## src/rtl/erm16_bus_arbiter.sv

```systemverilog
// Two-master (CPU/DMA) single-port memory arbiter; ERM16_ARB_RR_EN selects round-robin, else CPU fixed priority.
// Latency: request at IDLE edge k -> ack in the cycle after edge k+WAIT_STATES+1; all outputs registered.
// Backpressure: requesters hold req/operands until their one-cycle ack; losers simply wait for the next IDLE.
module erm16_bus_arbiter #(
    parameter int unsigned WAIT_STATES = 1
) (
    input  logic        clk,
    input  logic        init,
    input  logic        cpu_req,
    input  logic        cpu_we,
    input  logic [15:0] cpu_addr,
    input  logic [15:0] cpu_wdata,
    output logic        cpu_ack,
    input  logic        dma_req,
    input  logic        dma_we,
    input  logic [15:0] dma_addr,
    input  logic [15:0] dma_wdata,
    output logic        dma_ack,
    output logic [15:0] rdata,
    output logic [15:0] mem_addr,
    output logic [15:0] mem_do,
    output logic        mem_wr,
    input  logic [15:0] mem_di,
    output logic        grant,
    output logic        busy
);

    typedef enum logic [1:0] {
        S_IDLE = 2'd0,
        S_WAIT = 2'd1,
        S_ACK  = 2'd2
    } state_t;

    localparam logic [3:0] WS_L = WAIT_STATES[3:0];

    state_t      state_q, state_d;
    logic [3:0]  cnt_q, cnt_d;
    logic        we_q, we_d;
    logic [15:0] mem_addr_q, mem_addr_d;
    logic [15:0] mem_do_q, mem_do_d;
    logic [15:0] rdata_q, rdata_d;
    logic        mem_wr_q, mem_wr_d;
    logic        grant_q, grant_d;
    logic        busy_q, busy_d;
    logic        cpu_ack_q, cpu_ack_d;
    logic        dma_ack_q, dma_ack_d;
    logic        any_req;
    logic        pick_dma;

`ifdef ERM16_ARB_RR_EN
    // last_q = 1 means the DMA owned the bus most recently, so the CPU wins the next tie.
    logic last_q, last_d;

    always_comb begin
        pick_dma = dma_req & (~cpu_req | ~last_q);
    end

    always_ff @(posedge clk or posedge init) begin
        if (init) begin
            last_q <= 1'b1;
        end else begin
            last_q <= last_d;
        end
    end
`else
    always_comb begin
        pick_dma = dma_req & ~cpu_req;
    end
`endif

    always_comb begin
        any_req    = cpu_req | dma_req;
        state_d    = state_q;
        cnt_d      = cnt_q;
        we_d       = we_q;
        mem_addr_d = mem_addr_q;
        mem_do_d   = mem_do_q;
        rdata_d    = rdata_q;
        mem_wr_d   = mem_wr_q;
        grant_d    = grant_q;
        busy_d     = busy_q;
        cpu_ack_d  = 1'b0;
        dma_ack_d  = 1'b0;
`ifdef ERM16_ARB_RR_EN
        last_d     = last_q;
`endif

        unique case (state_q)
            S_IDLE: begin
                if (any_req) begin
                    grant_d    = pick_dma;
                    we_d       = pick_dma ? dma_we    : cpu_we;
                    mem_addr_d = pick_dma ? dma_addr  : cpu_addr;
                    mem_do_d   = pick_dma ? dma_wdata : cpu_wdata;
                    mem_wr_d   = pick_dma ? dma_we    : cpu_we;
                    cnt_d      = WS_L;
                    busy_d     = 1'b1;
                    state_d    = S_WAIT;
`ifdef ERM16_ARB_RR_EN
                    last_d     = pick_dma;
`endif
                end
            end
            S_WAIT: begin
                if (cnt_q != 4'd0) begin
                    cnt_d = cnt_q - 4'd1;
                end else begin
                    if (!we_q) begin
                        rdata_d = mem_di;
                    end
                    mem_wr_d  = 1'b0;
                    cpu_ack_d = ~grant_q;
                    dma_ack_d = grant_q;
                    state_d   = S_ACK;
                end
            end
            S_ACK: begin
                // Requests seen here are deliberately ignored; they get arbitrated next IDLE.
                busy_d  = 1'b0;
                state_d = S_IDLE;
            end
            default: begin
                mem_wr_d = 1'b0;
                busy_d   = 1'b0;
                state_d  = S_IDLE;
            end
        endcase
    end

    always_ff @(posedge clk or posedge init) begin
        if (init) begin
            state_q    <= S_IDLE;
            cnt_q      <= 4'd0;
            we_q       <= 1'b0;
            mem_addr_q <= 16'h0000;
            mem_do_q   <= 16'h0000;
            rdata_q    <= 16'h0000;
            mem_wr_q   <= 1'b0;
            grant_q    <= 1'b0;
            busy_q     <= 1'b0;
            cpu_ack_q  <= 1'b0;
            dma_ack_q  <= 1'b0;
        end else begin
            state_q    <= state_d;
            cnt_q      <= cnt_d;
            we_q       <= we_d;
            mem_addr_q <= mem_addr_d;
            mem_do_q   <= mem_do_d;
            rdata_q    <= rdata_d;
            mem_wr_q   <= mem_wr_d;
            grant_q    <= grant_d;
            busy_q     <= busy_d;
            cpu_ack_q  <= cpu_ack_d;
            dma_ack_q  <= dma_ack_d;
        end
    end

    assign cpu_ack  = cpu_ack_q;
    assign dma_ack  = dma_ack_q;
    assign rdata    = rdata_q;
    assign mem_addr = mem_addr_q;
    assign mem_do   = mem_do_q;
    assign mem_wr   = mem_wr_q;
    assign grant    = grant_q;
    assign busy     = busy_q;

endmodule

```

## config.mk

```make
export PLATFORM = asap7
export DESIGN_NAME = erm16_bus_arbiter
export DESIGN_NICKNAME = d
export VERILOG_FILES = /design/src/rtl/erm16_bus_arbiter.sv
export SDC_FILE = /design/constraint.sdc
export NUM_CORES = 1
export LEC_CHECK = 0
export ABC_AREA = 0
export BUFFER_PORTS_ARGS = -buffer_cell BUFx2_ASAP7_75t_R
export CELL_PAD_IN_SITES_DETAIL_PLACEMENT = 1
export CELL_PAD_IN_SITES_GLOBAL_PLACEMENT = 1
export CORE_MARGIN = 1.2
export CORE_UTILIZATION = 36
export CORNER = BC
export DETAILED_ROUTE_END_ITERATION = 8
export PLACE_DENSITY_LB_ADDON = 0.05
export SYNTH_ARGS = -nofsm -noshare
export SYNTH_HDL_FRONTEND = slang
export SYNTH_SLANG_ARGS = --single-unit
```

## constraint.sdc

```tcl
# times in ps, capacitances in fF
create_clock -name clk -period 150 [get_ports clk]
set_input_delay 7.5 -clock clk [delete_from_list [all_inputs] [get_ports clk]]
set_output_delay 7.5 -clock clk [all_outputs]
set_load 1 [all_outputs]
```

==> impl_metrics.yaml, run 1 <==
route:
  wl_per_cell_um: 1.91
  ant_nets: 0
  drc_errors: 0
  wl_um: 1580
  vias_per_cell: 5.94
  via_count: 4898
  dr.pass1.iters: 4
  drtIter0Drc: 76
synth:
  ys_warn_count: 1
  yosysUniqueCellTypes: 28
  yosysTopAreaCell: "DFFASRHQNx1"
  synth_top_area_share_pct: 43.6
  syn_avg_cell_area_um2: 0.144
  synth.area.top_cells: "DFFASRHQNx1, OA31x2, INVx1"
  ys_seq_elements: 60
  synth_seq_area_share_pct: 43.6
  synthCells: 362
  netlist_area_um2: 52.2
timing:
  hold_viol_final: 0
  period_minus_slack_ps: 155
  worst_slack_ps: -4.77
  rsz0062_at_grt: "yes"
  setup_violations: 42
  slew_headroom_pct: 73.6
  maxSlewViolCount: 0
  holdWs_ps: 5.72
  post-route-period-util_pct: 103
  max_freq_mhz: 6460
  worst_pin_slew_ps: 84.5
  worst_clock_skew_ps: 2.39
setup_path:
  cp-start-kind: "flop"
  path_class: "reg -> reg"
  max_stage_delay_ps: 49
  arrival_ps: 187
  end_kind: "flop"
  worst_ep_required_time_ps: 182
  crit_chain: "BUFx3 > INVx2 > OR5x1 > BUFx6f > AOI21x1"
  startpoint: "state_q[1]"
  crit_slowest_cell: "DFFASRHQNx1"
  worstPathMaxFanout: 8
  crit-reg2reg-launch: "state_q[1]"
worst_hold_path:
  min_path_type: "in -> async"
clock_network:
  cts-htree-levels: 3
  clockBufferDepth: 2
  tritoncts: "done"
  clock-sinks: 60
  cts-root-buf: "BUFx4"
  insertion_delay_ps: 46
  cts.clk_slew.worst_paths_ps: 16
  cts_inserted_buffers: 9
grt:
  grt_max_degree: 61
  grt_pass1_wl_um: 2470
  gr-total-overflow: 0
  track_usage_pct: 9.26
  first_global_vias: 5057
pwr:
  p_leak_nw: 42.3
  pwr_density_cell_nw_per_um2: 46500
  ir_drop_mv: 9.07
layout:
  nNetsFinal: 817
  area_growth_pct: 57.4
  antenna_cells: 0
  layout-drive-gt1-share_pct: 61.7
  most-common-layout-cells: "BUFx2, INVx1, DFFASRHQNx1, TIEHIx1, OR2x2"
  layout_commonest_cell: "BUFx2"
flow_run:
  maxCapViolations: 0
floorplan:
  die_w_um: 14.4
  die_y_um: 14.4
  num_rows: 44
  design.die.area_um2: 208
  ioPinCount: 139
  initial_core_util_pct: 36.6
  core_area_um2: 142
run_status:
  status: "complete, but fails checks"
  violations: "setup timing"
placed_design:
  hpwlAfterDp_um: 992
  port_buffers: 138
  place_ws_ps: -3.81
  place_congestion: 0.547
[worst max-delay path, delay by kind of cell, from the launching register on]
kind	cells	cell delay [ps]
AO/OA/AOI/OAI	1	11
AND/OR/NAND/NOR	1	35
buffers and inverters	3	44
flip-flops	1	49
[power breakdown]
part           switching [mW]  total (mW)  internal, mW
logic                   0.925        2.12          1.19
clock network           0.230       0.538         0.307
registers               0.137        1.17          1.03
[stage by stage]
stage	std cells	power (mW)	TNS [ps]	utilization [%]	instance area (um2)
2_1_floorplan	421	2.60	-33.8	-	55.2
3_3_place_gp	647	3.09	0	47.6	67.9
3_5_place_dp	647	3.12	-25.1	47.6	67.9
4_1_cts	800	3.77	-40.9	56.2	80.0
5_1_grt	824	3.97	-277	57.7	82.1
6_report	824	3.82	-119	57.7	82.1
[metal layers]
metal | vias to the layer above | GRT usage (%) | wire length, um
M3 | 279 | 19.0 | 780
M7 | - | 0 | 0
M1 | 1885 | - | -
M4 | 89 | 3.68 | 147
M6 | 0 | 0 | 0
M2 | 2645 | 18.5 | 562
M5 | 0 | 4.20 | 87
[path summary, 6_finish.rpt]
path,endpoint,slack [ps],depth (start not counted)
setup / recovery,rdata[3],-5,5
hold / removal,mem_addr[1],6,5
setup reg to reg,rdata[3],-5,5
hold reg to reg,rdata[0],39,1
max in group asynchronous,mem_do[4],116,5
min in group clk,mem_addr[14],7,4
[registers in the layout (all words and copies together), names as in the netlist]
name and flops:
mem_addr 16, state_q 2, dma_ack 1, mem_wr 1
busy 1, cnt_q 4, mem_do 16, we_q 1
grant 1, rdata 16, cpu_ack 1
[synth_stat cells]
master       count
AOI22x1          1
OR3x1            3
AND5x1          16
BUFx3            1
OR2x2           33
AO22x1           1
TIEHIx1          1
AOI21x1         18
OA21x2          32
AND4x1           2
BUFx2           22
AND2x2           5
AND3x1          32
NAND2x1          4
OR5x1            1
OR4x1            1
DFFASRHQNx1     60
AO32x1           2
AOI211x1         2
BUFx6f           7
AO21x1           1
AND3x4           1
OA31x2          32
OA211x2          1
AO31x2           1
NOR2x1           3
OAI21x1          1
INVx1           78
[kinds of logic (layout without fill, tap and decap cells)]
family,after synthesis,in the layout,synth area share (%)
compound gates,92,92,26.4
buf+inv,108,423,11.7
flops,60,60,43.6
other cells,1,60,0.0838
simple gates,101,101,18.2
[timing repair]
action	in CTS	in global routing
hold endpoints to repair	111	9
setup endpoints to repair	53	54
cloned	0	3
hold buffers	135	19
pin swaps	1	7
setup buffers	2	2
gates resized for setup	4	9
[layout make-up]
cell class | instances | area [um2]
tie cells | 60 | 2.62
multi-input cells | 193 | 23.4
repair buffers | 329 | 25.4
clock inverters | 2 | 0.160
inverters | 78 | 3.46
well taps | 88 | 2.57
flip-flops and latches | 60 | 22.7
fillers | 1123 | 60.3
clock buffers | 14 | 1.81
(Power assumes the default switching activity.)
==> run 2: changes to the inputs <==
- CORE_UTILIZATION: 36 -> 40
- clock period: 150 -> 160 ps (I/O delays scaled with it)
==> run 2 against run 1 <==
The run now ends clean. Non-clock buffer count fell by 15. Die area shrank 8.4%. Setup slack better by 10 ps. Clock-buffer cell count rose by 1. Combinational power down 9%. Sequential power is 7% lower. Largest cell class unchanged.
==> impl_metrics.yaml, run 2 (synthesis results as in run 1) <==
timing:
  max_freq_mhz: 6470
  maxSlewViolCount: 0
  setup_violations: 0
  rsz0062_at_grt: "no"
  slew_headroom_pct: 76.9
  worst_clock_skew_ps: 2.23
  worst_slack_ps: 5.50
  period_minus_slack_ps: 154
  worst_pin_slew_ps: 74.0
  fin_tns_setup_ps: 0
  post-route-period-util_pct: 96.6
  hold_viol_final: 0
floorplan:
  design.die.area_um2: 191
  initial_core_util_pct: 41.6
  num_rows: 41
  die_w_um: 13.8
  core_area_um2: 126
  die_y_um: 13.8
  ioPinCount: 139
route:
  wl_m4_um: 158
  dr.pass1.iters: 3
  wl_m3_um: 883
  via_count: 4959
  vias_per_cell: 6.18
  wl_per_cell_um: 2.11
  drtIter0Drc: 78
  wirelength_m2_um: 556
  wl_um: 1690
  ant_nets: 0
  drc_errors: 0
pwr:
  ir_drop_mv: 10.8
  pwr_density_cell_nw_per_um2: 43800
  comb_power_share_pct: 54.7
  p_seq_share_pct: 31.2
  sw_frac_of_total_pct: 34.4
  internal_power_mw: 2.30
  power.switching_mw: 1.21
  p_leak_nw: 40.5
  clkPwrFrac_pct: 14.2
clock_network:
  cts-htree-levels: 3
  cts_resized: 0
  insertion_delay_ps: 45
  cts_inserted_buffers: 9
  clockBufferDepth: 2
  tritoncts: "done"
  clock-sinks: 60
  cts-root-buf: "BUFx4"
  cts.clk_slew.worst_paths_ps: 15
layout:
  utilization_pct: 63.9
  most-common-layout-cells: "BUFx2, INVx1, DFFASRHQNx1, TIEHIx1, OR2x2"
  nNetsFinal: 802
  area_growth_pct: 53.7
  layout-drive-gt1-share_pct: 60.4
  fin_area_um2: 80.2
  final_cell_count_no_fill: 802
  antenna_cells: 0
  layout_commonest_cell: "BUFx2"
placed_design:
  port_buffers: 138
  numPlacedInstances: 638
  place_congestion: 0.545
  place_ws_ps: 6.79
  dpl_cell_area_um2: 67.4
  hpwlAfterDp_um: 1010
grt:
  track_usage_pct: 10.3
  grt_pass1_wl_um: 2530
  grt_max_degree: 41
  first_global_vias: 4982
  gr-total-overflow: 0
worst_hold_path:
  min_path_type: "in -> async"
setup_path:
  worstPathMaxFanout: 12
  arrival_ps: 186
  worst_ep_required_time_ps: 191
  path_class: "reg -> reg"
  cp-start-kind: "flop"
  end_kind: "flop"
run_status:
  status: "complete, no violations"
flow_run:
  maxCapViolations: 0
[run 2: changes by cell type in the layout (fill, tap and decap cells not counted), moves of 2 or more]
| cell | previous run | this run |
|---|---|---|
| BUFx3 | 23 | 19 |
| BUFx8 | 2 | 4 |
| INVx1 | 75 | 77 |
| BUFx2 | 294 | 287 |
| AND2x4 | 2 | 0 |
| AND2x2 | 3 | 5 |
| BUFx6f | 11 | 9 |
| INVx2 | 3 | 1 |
[run 2: layout make-up]
class,instances,area [um2]
timing repair buffer,314,23.8
multi-input combinational,193,23.3
fill,1053,45.3
tie,60,2.62
inverter,78,3.43
sequential,60,22.7
clock buffer,15,1.92
tap,82,2.39
[run 2: final timing paths]
path                            from  cells past startpoint  endpoint  slack [ps]
min                             init                      5  rdata[6]           1
max reg2reg                 cnt_q[3]                      4   cpu_ack           6
max                         cnt_q[3]                      4   cpu_ack           6
max in group asynchronous       init                      5   cpu_ack         130
min in group clk           mem_di[3]                      4  rdata[3]           2
min reg2reg                 rdata[0]                      1  rdata[0]          39
[run 2: routing by layer]
layer | vias to the layer above | part of all wire, % | track usage (%)
M1 | 1854 | - | -
M2 | 2668 | 33 | 20.1
M3 | 338 | 52 | 22.1
M4 | 97 | 9.3 | 3.49
M5 | 2 | 5.6 | 4.35
M6 | 0 | 0 | 0
M7 | - | 0 | 0
[run 2: what timing repair did]
item,4_1_cts,5_1_grt
endpoints found under the hold margin,108,9
hold buffers,131,17
setup buffers,0,1
endpoints found under the setup margin,0,18
[run 2: power groups by stage]
stage	Combinational (mW)	Clock, mW	Sequential, mW
after floorplan	1.29	0	1.11
final	1.92	0.498	1.09
after global placement	1.78	0	1.10
after detailed placement	1.80	0	1.11
after CTS	1.88	0.499	1.09
after global routing	2.01	0.521	1.11
[run 2: metrics by stage]
| step | power [mW] | hold WS, ps |
|---|---|---|
| floorplan | 2.40 | 23.2 |
| CTS | 3.47 | -12.4 |
| detailed placement | 2.91 | 27.4 |
| global placement | 2.88 | 27.7 |
| finish | 3.51 | 1.48 |
| global route | 3.63 | 0.565 |
[run 2: worst max-delay path: stages (launching register included)]
cell and delay, ps:
DFFASRHQNx1 52, AND4x1 31, BUFx6f 18, AND3x4 22
AND2x2 15
==> run 3: changes to the inputs <==
- MAX_ROUTING_LAYER: not set -> M5
==> run 3 against run 2 <==
Combinational power about the same. Clock power decreased by 4%. Critical path depth unchanged. Register-to-register slack got worse by 4 ps. Power fell by 0.87%. Hold slack got worse by 0.75 ps. Largest cell class unchanged. Largest power group unchanged. Clock-buffer cell count unchanged. Design area shrank 0.35%. Clock skew grew 0.50 ps. Setup slack lost 4.1 ps.
==> impl_metrics.yaml, run 3 (synthesis results as in run 1) <==
clock_network:
  insertion_delay_ps: 45
  cts.clk_slew.worst_paths_ps: 14
  cts-root-buf: "BUFx4"
  tritoncts: "done"
  cts-htree-levels: 3
  clock-sinks: 60
  clockBufferDepth: 2
  cts_inserted_buffers: 9
floorplan:
  num_rows: 41
  die_y_um: 13.8
  core_area_um2: 126
  die_w_um: 13.8
  ioPinCount: 139
  initial_core_util_pct: 41.6
  design.die.area_um2: 191
pwr:
  internal_power_mw: 2.29
  power.switching_mw: 1.19
  power.total_mw: 3.48
  ir_drop_mv: 9.86
  p_seq_share_pct: 31.5
  sw_frac_of_total_pct: 34.2
  comb_power_share_pct: 54.7
  clkPwrFrac_pct: 13.8
  p_leak_nw: 40.3
  pwr_density_cell_nw_per_um2: 43500
grt:
  first_global_vias: 4917
  track_usage_pct: 13.0
  grt_max_degree: 41
  gr-total-overflow: 0
  grt_pass1_wl_um: 2460
layout:
  nNetsFinal: 799
  area_growth_pct: 53.2
  layout_commonest_cell: "BUFx2"
  fin_area_um2: 79.9
  fillers: 1045
  layout-drive-gt1-share_pct: 60.3
  antenna_cells: 0
  most-common-layout-cells: "BUFx2, INVx1, DFFASRHQNx1, TIEHIx1, OR2x2"
route:
  via_count: 4927
  vias_per_cell: 6.17
  drtIter0Drc: 52
  dr.pass1.iters: 3
  ant_nets: 0
  wl_um: 1650
  drc_errors: 0
  wl_per_cell_um: 2.07
worst_hold_path:
  hold-path-cell-count: 4
  hold_path_end: "mem_addr[3]"
  min_path_type: "in -> reg"
  min_from: "dma_addr[3]"
setup_path:
  crit-reg2reg-launch: "state_q[1]"
  r2r_setup_slack_ps: 1
  path_class: "reg -> reg"
  worstReg2RegEnd: "mem_do[15]"
  worstPathMaxFanout: 21
  worst_ep_required_time_ps: 201
  end_kind: "flop"
  arrival_ps: 200
  cp-start-kind: "flop"
  rr_worst_depth: 4
placed_design:
  hpwlAfterDp_um: 1010
  place_congestion: 0.591
  dpl_cell_area_um2: 67.4
  port_buffers: 138
run_status:
  status: "complete, no violations"
timing:
  maxSlewViolCount: 0
  worst_pin_slew_ps: 78.5
  setup_violations: 0
  holdWs_ps: 0.729
  worst_clock_skew_ps: 2.73
  slew_headroom_pct: 75.5
  hold_viol_final: 0
  period_minus_slack_ps: 159
  post-route-period-util_pct: 99.1
  max_freq_mhz: 6310
  fin_tns_setup_ps: 0
flow_run:
  maxCapViolations: 0
-- run 3: cell types whose count changed in the layout (fill, tap and decap cells not counted), sizes merged --
cell	before	now
BUF	329	326
-- run 3: worst max-delay path, stage by stage, from the launching register on --
cell         delay [ps]
DFFASRHQNx1          52
OA211x2              39
BUFx6f               20
OR2x2                21
OA31x2               19
-- run 3: timing repair --
action                     4_1_cts  5_1_grt
setup buffers                    0        1
resized for setup                0        1
setup endpoints to repair        0        9
hold buffers                   132       13
hold endpoints to repair       109        9
-- run 3: per-stage QoR --
step                      util (%)  cells  setup WS, ps
after detailed placement      53.7    638          4.70
after floorplan                  -    421        -0.826
after global routing          63.7    799         -2.58
after global placement        53.7    638          9.28
after CTS                     62.8    785          3.21
final                         63.7    799          1.43
-- run 3: power groups by stage --
stage	clock, mW	sequential, mW	combinational (mW)
floorplan	0	1.11	1.29
global placement	0	1.10	1.78
detailed placement	0	1.11	1.80
CTS	0.485	1.09	1.88
global route	0.502	1.11	1.99
finish	0.480	1.10	1.90
-- run 3: final cells by class --
type                       instances  area (um2)  area share [%]
timing repair buffer             311        23.6            29.6
multi-input combinational        193        23.3            29.1
sequential                        60        22.7            28.5
inverter                          78        3.43            4.29
tie                               60        2.62            3.28
tap                               82        2.39            2.99
clock buffer                      15        1.84            2.30
-- run 3: worst max path at each step --
stage                          start    endpoint  slack [ps]  cells after the start
after global routing      state_q[1]  mem_do[14]          -3                      4
after CTS                 state_q[1]   mem_do[7]           3                      4
after detailed placement  state_q[1]   mem_do[7]           5                      4
final                     state_q[1]  mem_do[15]           1                      4
after global placement    state_q[1]   mem_do[2]           9                      4
after floorplan           state_q[0]   mem_do[0]        -0.8                      4
-- run 3: layer usage --
metal  GRT usage (%)  vias to the layer above  routed length [um]
M6                 -                        0                   0
M7                 -                        -                   0
M5              4.22                        0                  84
M3              21.0                      330                 848
M4              3.26                       88                 154
M2              20.3                     2661                 564
M1                 -                     1848                   -
